### config.mk
export PLATFORM = ihp-sg13g2
export DESIGN_NAME = fifo_thr
export DESIGN_NICKNAME = d
export VERILOG_FILES = /design/src/rtl/fifo_thr_flags.sv /design/src/rtl/fifo_thr.sv
export SDC_FILE = /design/constraint.sdc
export NUM_CORES = 1
export LEC_CHECK = 0
export BUFFER_PORTS_ARGS = -buffer_cell sg13g2_buf_2
export CORE_MARGIN = 20
export CORE_UTILIZATION = 55
export DETAILED_ROUTE_END_ITERATION = 8
export GPL_ROUTABILITY_DRIVEN = 0
export PLACE_DENSITY = 0.79
export SYNTH_ARGS = -nofsm -noshare
export SYNTH_HDL_FRONTEND = slang
export SYNTH_SLANG_ARGS = --single-unit
export TNS_END_PERCENT = 20
### constraint.sdc
create_clock -name clk6x -period 1.1 [get_ports clk6x]
set_input_delay 0.165 -clock clk6x [delete_from_list [all_inputs] [get_ports clk6x]]
set_output_delay 0.165 -clock clk6x [all_outputs]
set_load 0.01 [all_outputs]
### src/rtl/fifo_thr_flags.sv
// Registered full/empty/almost flags computed from the next-cycle element count.
// Flags change on the same edge as the count they describe; no backpressure of its own.
module fifo_thr_flags #(
  parameter int BITDEPTH   = 2,
  parameter int AFULL_THR  = (1 << BITDEPTH) - 1,
  parameter int AEMPTY_THR = 1
) (
  input  logic              clk6x,
  input  logic              resetn,
  input  logic [BITDEPTH:0] cnt_nxt,
  output logic              full,
  output logic              empty,
  output logic              afull,
  output logic              aempty
);

  localparam int DEPTH = 1 << BITDEPTH;
  localparam logic [BITDEPTH:0] FULL_CNT   = (BITDEPTH+1)'(DEPTH);
  localparam logic [BITDEPTH:0] AFULL_CNT  = (BITDEPTH+1)'(AFULL_THR);
  localparam logic [BITDEPTH:0] AEMPTY_CNT = (BITDEPTH+1)'(AEMPTY_THR);

  always_ff @(posedge clk6x or negedge resetn) begin
    if (!resetn) begin
      full   <= 1'b0;
      empty  <= 1'b1;
      afull  <= 1'b0;
      aempty <= 1'b1;
    end else begin
      full   <= (cnt_nxt == FULL_CNT);
      empty  <= (cnt_nxt == '0);
      afull  <= (cnt_nxt >= AFULL_CNT);
      aempty <= (cnt_nxt <= AEMPTY_CNT);
    end
  end

endmodule

### src/rtl/fifo_thr.sv
// First-word-fall-through FIFO with programmable almost-full/empty flags, sticky errors and flush.
// Head visible the cycle after enqueue; writes at full without a read are dropped and flagged.
module fifo_thr #(
  parameter int BITWIDTH   = 8,
  parameter int BITDEPTH   = 2,
  parameter int AFULL_THR  = (1 << BITDEPTH) - 1,
  parameter int AEMPTY_THR = 1
) (
  input  logic                clk6x,
  input  logic                resetn,
  input  logic                flush_i,
  input  logic [BITWIDTH-1:0] wport_i,
  input  logic                wenq_i,
  output logic [BITWIDTH-1:0] rport_o,
  input  logic                rdeq_i,
  output logic                full_o,
  output logic                empty_o,
  output logic                afull_o,
  output logic                aempty_o,
  output logic [BITDEPTH:0]   count_o,
  output logic                ovf_o,
  output logic                unf_o,
  input  logic                clrerr_i
);

  localparam int DEPTH = 1 << BITDEPTH;
  localparam logic [BITDEPTH-1:0] PTR_ONE = BITDEPTH'(1);
  localparam logic [BITDEPTH:0]   CNT_ONE = (BITDEPTH+1)'(1);

  logic [BITWIDTH-1:0] mem [DEPTH];
  logic [BITDEPTH-1:0] wptr, rptr;
  logic [BITDEPTH:0]   cnt, cnt_nxt;
  logic                do_wr, do_rd, ovf_evt, unf_evt;

  // A read at full frees the slot the simultaneous write needs.
  assign do_wr   = !flush_i && wenq_i && (!full_o || rdeq_i);
  assign do_rd   = !flush_i && rdeq_i && !empty_o;
  assign ovf_evt = !flush_i && wenq_i && full_o && !rdeq_i;
  assign unf_evt = !flush_i && rdeq_i && empty_o;

  always_comb begin
    cnt_nxt = cnt;
    if (flush_i)
      cnt_nxt = '0;
    else if (do_wr && !do_rd)
      cnt_nxt = cnt + CNT_ONE;
    else if (do_rd && !do_wr)
      cnt_nxt = cnt - CNT_ONE;
  end

  always_ff @(posedge clk6x or negedge resetn) begin
    if (!resetn) begin
      wptr <= '0;
      rptr <= '0;
      cnt  <= '0;
    end else if (flush_i) begin
      wptr <= '0;
      rptr <= '0;
      cnt  <= '0;
    end else begin
      if (do_wr) wptr <= wptr + PTR_ONE;
      if (do_rd) rptr <= rptr + PTR_ONE;
      cnt <= cnt_nxt;
    end
  end

  always_ff @(posedge clk6x) begin
    if (do_wr) mem[wptr] <= wport_i;
  end

  // A new error event in the same cycle as a clear keeps the flag set.
  always_ff @(posedge clk6x or negedge resetn) begin
    if (!resetn) begin
      ovf_o <= 1'b0;
      unf_o <= 1'b0;
    end else begin
      ovf_o <= ovf_evt || (ovf_o && !clrerr_i);
      unf_o <= unf_evt || (unf_o && !clrerr_i);
    end
  end

  fifo_thr_flags #(
    .BITDEPTH   (BITDEPTH),
    .AFULL_THR  (AFULL_THR),
    .AEMPTY_THR (AEMPTY_THR)
  ) u_flags (
    .clk6x   (clk6x),
    .resetn  (resetn),
    .cnt_nxt (cnt_nxt),
    .full    (full_o),
    .empty   (empty_o),
    .afull   (afull_o),
    .aempty  (aempty_o)
  );

  assign rport_o = mem[rptr];
  assign count_o = cnt;

endmodule
==> run metrics, run 1 <==
status=finished, final reports clean; highest routed layer=Metal4; clk slew on worst S/H paths=0.05 ns; final worst slack=0.0519 ns; R2R setup slack=0.06 ns; Vias/cell=5.85; GRT Residual Overflow=0; post-synthesis mux area share=0.233; beginning of the worst hold path=flush_i; CP Cell Sequence=buf_2 > mux4_1 > buf_2; Metal4 routed WL=186 um; CTS Buf Count=9; Slew Limit Fails=0; WL final=6.47 mm; Layout Skew=0.00459 ns; Ys Warns=1; mapped cell area=3810 sq um; end of the worst register-to-register path=u_flags.empty; synthesized instance count=160; CTS max path bufs=2; antenna cells=0; Setup crit start kind=flip-flop; Global Route Usage Sum=0.0611; Pre-antenna DRT Iters=4; die area=15200 sq um; syn avg cell area=23.8 sq um; post-layout util=0.703; fmax=954 MHz; Setup crit end kind=primary output; io pins=31; WHS=0.107 ns; complex-gate fraction of the synthesized area=0.0334; Max Cap Viol=0; synthesized flop and latch total=45; Remaining DRCs=0; area added between synthesis and finish=21.1%; Synth Flop Type=dfrbpq_1; Root Driver=buf_4; WL Metal2=3.67 mm; Critical path buffers and inverters=2; fin nets=254; Critical Path RT=0.94 ns; tap cells=0; peak supply drop=7.14 mV; Post-CTS Hold Buffers=0; max-fanout violation count=0; Worst path most repeated cell=buf_2; CORE AREA=6550 sq um; first-pass GRT wire length=10.1 mm; die height=123 um; First DRT Iteration DRCs=76; Final Critical Period=1.05 ns; main combinational cell family by area after synthesis=multiplexers; worst min-delay path class=in2reg; routed wl Metal3=2.62 mm; PD cells=952 nW/um^2; largest net degree at the start of global routing=9; final hold vios=0; Port Buffers=30; initial antenna violation count=0; Post-Place Setup Slack=-0.0445 ns; CP top delay family=flip-flops; fraction of the yosys area taken by sequential cells=0.579; hold path cells=2; initial core utilization=0.581; Slew @ Worst Pin=0.204 ns; worst r2r src=count_o[0]; Skew-Pair Late Insertion Delay=0.23 ns; Rel. slew slack=0.919; CTS Sinks=45; CP Max Fanout=4; Arr. time, crit path=0.88 ns; final period utilization=0.953; Worst Hold Endpoint=u_flags.full; XOR/XNOR share of the synthesized area=0.0343; via count=1409; post-synthesis simple-gate area fraction=0.0977; fillers=284; Final Setup Violations=0; Leak=0.154 uW; proportion of layout cells with a drive suffix above 1=0.220; unrepaired setup endpoints after global routing=yes; cells on worst reg2reg path=5; TritonCTS clock tree=built; H-tree Lvls=3; Wirelength per Cell=26.9 um; CP Class=reg2out; crit-path max cell delay=0.23 ns; Routed Antenna Nets=0; die width=123 um; number of global-route vias before repair=1493; Cell variety after synth=23; highest-delay cell along the critical path=dfrbpq_2; Rows=21; DP HPWL=4.95 mm
-- power by group --
group | internal (uW) | switching, uW | total [uW]
sequential | 2780 | 179 | 2960
clock | 309 | 354 | 663
combinational | 470 | 299 | 769
total | 3560 | 833 | 4390
-- metrics by stage --
step / TNS, ns / power [uW] / instances / area [sq um]
2_1_floorplan: 0 / 3430 / 191 / 4030
3_3_place_gp: 0 / 3690 / 227 / 4420
3_5_place_dp: -0.0693 / 3740 / 227 / 4420
4_1_cts: 0 / 4400 / 239 / 4570
5_1_grt: -0.0130 / 4580 / 241 / 4610
6_report: 0 / 4390 / 241 / 4610
-- sequential cells by signal (all words and copies together) (netlist names) --
register,flops
count_o,3
mem,32
ovf_o,1
rptr,2
u_flags.aempty,1
u_flags.afull,1
u_flags.empty,1
u_flags.full,1
unf_o,1
wptr,2
-- synth_stat cells, drive strengths merged (5+ instances only) --
| library cell | instances | area share |
|---|---|---|
| dfrbpq | 45 | 0.58 |
| mux2 | 32 | 0.15 |
| nor2 | 11 | 0.021 |
| inv | 8 | 0.011 |
| mux4 | 8 | 0.080 |
| nand2b | 8 | 0.019 |
| nand2 | 7 | 0.014 |
| nor3 | 6 | 0.020 |
| xnor2 | 6 | 0.023 |
| buf | 5 | 0.0095 |
| o21ai | 5 | 0.012 |
-- worst max path at each step --
stage | startpoint | to | slack (ns) | depth (start not counted)
after global placement | flush_i | u_flags.empty | 0.01 | 7
after CTS | rptr[0] | rport_o[0] | 0.002 | 3
after global routing | rptr[0] | rport_o[7] | -0.005 | 3
final | rptr[0] | rport_o[3] | 0.05 | 3
after detailed placement | flush_i | u_flags.empty | -0.04 | 7
after floorplan | wenq_i | mem[0][0] | 0.08 | 4
-- cells by family after synthesis --
| family | count (synthesis) |
|---|---|
| xor+xnor | 9 |
| flops | 45 |
| buf+inv | 13 |
| simple gates | 40 |
| mux | 40 |
| compound gates | 12 |
| other cells | 1 |
-- per-layer routing --
| metal | GRT usage | up-vias |
|---|---|---|
| Metal5 | 0 | - |
| Metal1 | - | 739 |
| Metal2 | 0.165 | 632 |
| Metal3 | 0.0890 | 38 |
| Metal4 | 0.000615 | 0 |
-- area by class of cell --
type / count / area (sq um) / share of cell area
Clock inverter: 3 / 16.3 / 0.00354
Tie cell: 32 / 232 / 0.0504
Clock buffer: 9 / 131 / 0.0283
Multi-Input combinational cell: 101 / 1520 / 0.329
Timing Repair Buffer: 43 / 464 / 0.101
Sequential cell: 45 / 2210 / 0.479
Inverter: 8 / 43.5 / 0.00945
-- cells in the final DEF, fill, tap and decap left out, types with 2 or more instances in the layout --
| master | Yosys | routed |
|---|---|---|
| dfrbpq_1 | 45 | 43 |
| xor2_1 | 3 | 3 |
| nor3_2 | 3 | 3 |
| buf_2 | 0 | 32 |
| buf_4 | 0 | 10 |
| mux4_1 | 8 | 8 |
| nor3_1 | 3 | 3 |
| nand2_1 | 6 | 6 |
| buf_8 | 0 | 3 |
| nand2b_1 | 8 | 8 |
| xnor2_1 | 6 | 6 |
| inv_1 | 8 | 11 |
| tiehi | 1 | 32 |
| buf_1 | 5 | 6 |
| and4_1 | 2 | 2 |
| and2_1 | 3 | 3 |
| mux2_1 | 32 | 32 |
| dfrbpq_2 | 0 | 2 |
| a21oi_1 | 3 | 3 |
| nor2_1 | 11 | 11 |
| a221oi_1 | 3 | 3 |
| o21ai_1 | 5 | 5 |
-- what timing repair did --
| action | CTS | global route |
|---|---|---|
| resized for setup | 1 | 2 |
| endpoints found under the setup margin | 7 | 7 |
| pin swaps | 0 | 0 |
| setup buffers | 0 | 2 |
(Power assumes the default switching activity.)
==> run 2, diff against run 1 <==
- CORE_UTILIZATION: 55 -> 51
- PLACE_DENSITY: 0.79 -> 0.77
- clock period: 1.1 -> 0.9 ns (I/O delays scaled with it)
==> run 2 against run 1 <==
  * Critical endpoint unchanged
  * The flow now finishes with violations (negative setup slack)
  * Design area is 3.9% higher
  * Flip-flop and latch count stayed put
  * Clock skew is 0.0015 ns higher
  * Largest power group unchanged
  * Wire length is 5.6% lower
  * Critical path depth stayed put
  * Worst hold slack worse by 0.0032 ns
  * Power is 22% higher
  * Non-clock buffer count is 17 higher
==> run metrics, run 2 (synthesized netlist as in run 1, its figures left out) <==
max-fanout violation count=0 (unchanged); PD cells=1120 nW/um^2 (was 952 nW/um^2); initial antenna violation count=0 (unchanged); cells on worst reg2reg path=6 (was 5); Root Driver=buf_4 (unchanged); GRT Residual Overflow=0 (unchanged); WL final=6.11 mm (was 6.47 mm); Global Route Usage Sum=0.0551 (was 0.0611); Post-Place Setup Slack=-0.0935 ns (was -0.0445 ns); Leak=0.177 uW (was 0.154 uW); most common cell after layout, fill and taps aside=dfrbpq_1 (unchanged); Slew Limit Fails=0 (unchanged); via count=1422 (was 1409); hold path cells=3 (was 2); most frequent cells in the layout=42 x dfrbpq_1, 35 x buf_2, 32 x mux2_1, 32 x tiehi, 17 x buf_1 (was 43 x dfrbpq_1, 32 x mux2_1, 32 x buf_2, 32 x tiehi); post-layout util=0.671 (was 0.703); number of global-route vias before repair=1571 (was 1493); status=finished, violations left (was finished, final reports clean); Pre-antenna DRT Iters=5 (was 4); Critical Path RT=0.76 ns (was 0.94 ns); beginning of the worst hold path=clrerr_i (was flush_i); setup_tns=-0.570 ns (was 0 ns); Layout Skew=0.00604 ns (was 0.00459 ns); final hold vios=0 (unchanged); antenna cells=0 (unchanged); worst r2r src=u_flags.full (was count_o[0]); largest net degree at the start of global routing=9 (unchanged); Rel. slew slack=0.924 (was 0.919); final worst slack=-0.0868 ns (was 0.0519 ns); Arr. time, crit path=0.85 ns (was 0.88 ns); First DRT Iteration DRCs=54 (was 76); WHS=0.104 ns (was 0.107 ns); Rows=22 (was 21); first-pass GRT wire length=9.73 mm (was 10.1 mm); Port Buffers=30 (unchanged); TritonCTS clock tree=built (unchanged); Skew-Pair Late Insertion Delay=0.22 ns (was 0.23 ns); CP Max Fanout=6 (was 4); Vias/cell=5.51 (was 5.85); Max Cap Viol=0 (unchanged); Slew @ Worst Pin=0.190 ns (was 0.204 ns); Final Critical Period=0.987 ns; io pins=31 (unchanged); Power Total=5360 uW (was 4390 uW); proportion of layout cells with a drive suffix above 1=0.260 (was 0.220); Largest register FFs=32 (unchanged); violated checks=negative setup slack; Top reg by flops=mem (unchanged); area added between synthesis and finish=25.9% (was 21.1%); tap cells=0 (unchanged); die width=126 um (was 123 um); CTS max path bufs=2 (unchanged); Final Setup Violations=8 (was 0); DP HPWL=4.64 mm (was 4.95 mm); clk slew on worst S/H paths=0.05 ns (about the same); die height=126 um (was 123 um); Worst Hold Endpoint=unf_o (was u_flags.full); CP Class=reg2out (unchanged); Wirelength per Cell=23.7 um (was 26.9 um); CTS Sinks=45 (unchanged); peak supply drop=7.38 mV (was 7.14 mV); Setup crit end kind=primary output (unchanged); Remaining DRCs=0 (unchanged); final period utilization=1.10; R2R setup slack=0.01 ns (was 0.06 ns); Routed Antenna Nets=0 (unchanged); fin nets=271 (was 254); H-tree Lvls=3 (unchanged); die area=16000 sq um (was 15200 sq um); CORE AREA=7150 sq um (was 6550 sq um); end of the worst register-to-register path=u_flags.afull (was u_flags.empty); fmax=1010 MHz; CTS Buf Count=9 (unchanged); Setup crit start kind=flip-flop (unchanged); initial core utilization=0.533 (was 0.581); unrepaired setup endpoints after global routing=yes (unchanged); worst min-delay path class=in2reg (unchanged)
==> run 2: changes by cell type in the layout (fill, tap and decap cells not counted), moves of 2 or more <==
cell,change
nand2_2,+2
nand2_1,-2
nor2_2,+2
buf_2,+3
nor2_1,-2
buf_1,+11
buf_8,+3
==> run 2: layout make-up <==
class	count	area, sq um
flip-flops and latches	45	2210
multi-input cells	101	1550
repair buffers	60	611
tie cells	32	232
clock inverters	3	16.3
inverters	8	43.5
fillers	342	2350
clock buffers	9	131
==> run 2: worst max path at each step <==
stage                  from              to  slack [ns]  cells after the start
finish              rptr[0]      rport_o[3]       -0.09                      3
global route        rptr[0]      rport_o[3]       -0.14                      3
CTS                 rptr[0]      rport_o[3]       -0.10                      3
detailed placement   wenq_i    u_flags.full       -0.09                      7
global placement     rdeq_i  u_flags.aempty       -0.07                      7
floorplan            wenq_i       mem[0][0]       -0.09                      4
==> run 2: report_power, final <==
group | total [uW] | internal (uW) | switching (uW)
clock network | 808 | 378 | 431
registers | 3580 | 3400 | 183
logic | 974 | 604 | 370
==> run 2: timing repair <==
action	4_1_cts	5_1_grt
resized for setup	6	9
setup buffers	2	0
hold buffers	0	0
endpoints found under the setup margin	45	48
pin swaps	4	2
==> run 2: stage by stage <==
step	instance area [sq um]	cells
6_report	4790	258
3_3_place_gp	4570	244
5_1_grt	4790	258
3_5_place_dp	4570	244
4_1_cts	4760	258
2_1_floorplan	4030	191
==> run 2: worst max-delay path: stages, from the launching register on <==
cell and delay (ns):
dfrbpq_2 0.21, buf_8 0.10, mux4_1 0.23, buf_2 0.09
==> run 2: routing by layer <==
metal   GRT usage  vias to the layer above  wire length [um]
Metal5          0                        -                 0
Metal4          0                        0                97
Metal3     0.0853                       28              2620
Metal2      0.142                      622              3390
Metal1          -                      772                 -
==> run 3, diff against run 2 <==
- REMOVE_ABC_BUFFERS: unset -> 1
==> run 3 against run 2 <==
  * The run still ends with negative setup slack unresolved
  * Design area is 0.83% lower
  * Flip-flop and latch count stayed put
  * Clock skew fell by 0.0030 ns
  * Clock power is 2% lower
  * Critical path type unchanged
==> run metrics, run 3 (synthesized netlist as in run 1, its figures left out) <==
fin nets=267 (was 271); most common cell after layout, fill and taps aside=dfrbpq_1 (unchanged); WL final=5.97 mm (was 6.11 mm); number of global-route vias before repair=1550 (was 1571); most frequent cells in the layout=42 x dfrbpq_1, 37 x buf_2, 32 x mux2_1, 32 x tiehi, 12 x buf_1 (was 42 x dfrbpq_1, 35 x buf_2, 32 x mux2_1, 32 x tiehi, 17 x buf_1); CTS Buf Count=9 (unchanged); Critical Path RT=0.76 ns (about the same); initial core utilization=0.533 (unchanged); GRT Residual Overflow=0 (unchanged); Layout Skew=0.00301 ns (was 0.00604 ns); Max Cap Viol=0 (unchanged); Largest register FFs=32 (unchanged); Post-CTS Hold Buffers=0 (unchanged); Remaining DRCs=0 (unchanged); die height=126 um (unchanged); CP Class=reg2out (unchanged); Port Buffers=30 (unchanged); initial antenna violation count=0 (unchanged); io pins=31 (unchanged); Slew @ Worst Pin=0.209 ns (was 0.190 ns); final period utilization=1.10 (about the same); Rows=22 (unchanged); Wirelength per Cell=23.5 um (was 23.7 um); CP Max Fanout=7 (was 6); via count=1359 (was 1422); Vias/cell=5.35 (was 5.51); status=finished, violations left (unchanged); TritonCTS clock tree=built (unchanged); final worst slack=-0.0912 ns (was -0.0868 ns); H-tree Lvls=3 (unchanged); antenna cells=0 (unchanged); Final Critical Period=0.991 ns (was 0.987 ns); CTS Sinks=45 (unchanged); placed cell areas=4550 sq um (was 4570 sq um); Slew Limit Fails=0 (unchanged); Arr. time, crit path=0.86 ns (was 0.85 ns); die width=126 um (unchanged); worst min-delay path class=in2reg (unchanged); Setup crit end kind=primary output (unchanged); tap cells=0 (unchanged); Global Route Usage Sum=0.0562 (was 0.0551); Final Non-Filler Cells=254 (was 258); PD cells=1120 nW/um^2 (about the same); Cell Count Post-Placement=241 (was 244); First DRT Iteration DRCs=34 (was 54); proportion of layout cells with a drive suffix above 1=0.248 (was 0.260); Top reg by flops=mem (unchanged); CTS max path bufs=2 (unchanged); clk slew on worst S/H paths=0.04 ns (was 0.05 ns); violated checks=negative setup slack (unchanged); first-pass GRT wire length=9.56 mm (was 9.73 mm); Final Setup Violations=8 (unchanged); DP HPWL=4.52 mm (was 4.64 mm); Root Driver=buf_4 (unchanged); Pre-antenna DRT Iters=4 (was 5); CORE AREA=7150 sq um (unchanged); post-layout util=0.665 (was 0.671); fin area=4750 sq um (was 4790 sq um); Rel. slew slack=0.917 (was 0.924); peak supply drop=4.75 mV (was 7.38 mV); Setup crit start kind=flip-flop (unchanged); largest net degree at the start of global routing=9 (unchanged); Power Total=5330 uW (was 5360 uW); max-fanout violation count=0 (unchanged); die area=16000 sq um (unchanged); final hold vios=0 (unchanged); unrepaired setup endpoints after global routing=yes (unchanged); Routed Antenna Nets=0 (unchanged); fmax=1010 MHz (about the same); Skew-Pair Late Insertion Delay=0.23 ns (was 0.22 ns); area added between synthesis and finish=24.8% (was 25.9%); Leak=0.179 uW (was 0.177 uW)
## run 3: changes by cell type in the layout (fill, tap and decap cells not counted), moves of 2 or more
cell / before / now
buf_2: 35 / 37
nand2_2: 3 / 1
buf_1: 17 / 12
nor2_1: 9 / 11
buf_8: 6 / 4
nand2_1: 4 / 6
nor2_2: 2 / 0
## run 3: final timing paths
check | slack, ns | endpoint | start | cells past startpoint
max | -0.09 | rport_o[6] | rptr[0] | 3
min in group asynchronous | 0.15 | ovf_o | resetn | 1
max reg2reg | 0 | u_flags.empty | u_flags.full | 5
min | 0.1 | unf_o | clrerr_i | 3
min reg2reg | 0.29 | unf_o | unf_o | 2
max in group asynchronous | 0.56 | u_flags.empty | resetn | 2
## run 3: timing repair
action	in CTS	in global routing
endpoints found under the setup margin	17	49
setup buffers	1	0
resized for setup	4	7
pin swaps	4	2
## run 3: through the flow
stage / setup slack (ns) / setup TNS (ns) / hold slack, ns
global placement: -0.0703 / -1.12 / 0.282
detailed placement: -0.108 / -1.69 / 0.284
global route: -0.145 / -1.45 / 0.0735
CTS: -0.109 / -0.801 / 0.0843
finish: -0.0912 / -0.661 / 0.0962
floorplan: -0.166 / -3.56 / 0.188
## run 3: layout make-up
cell class	count	area (sq um)
fillers	342	2390
flip-flops and latches	45	2210
multi-input cells	101	1530
repair buffers	56	591
tie cells	32	232
clock buffers	9	131
inverters	8	43.5
clock inverters	3	16.3
## run 3: power by group
part	switching [uW]	total (uW)	internal, uW
clock network	414	790	377
logic	352	955	603
registers	186	3590	3400
total	952	5330	4380
## run 3: worst max-delay path, stage by stage (launching register included)
cell and delay (ns):
dfrbpq_2 0.22, buf_16 0.10, mux4_1 0.22, buf_2 0.09
## run 3: per-layer routing
layer / wire (um) / track usage
Metal4: 74 / 0.000897
Metal5: 0 / 0
Metal2: 3240 / 0.138
Metal3: 2650 / 0.0914
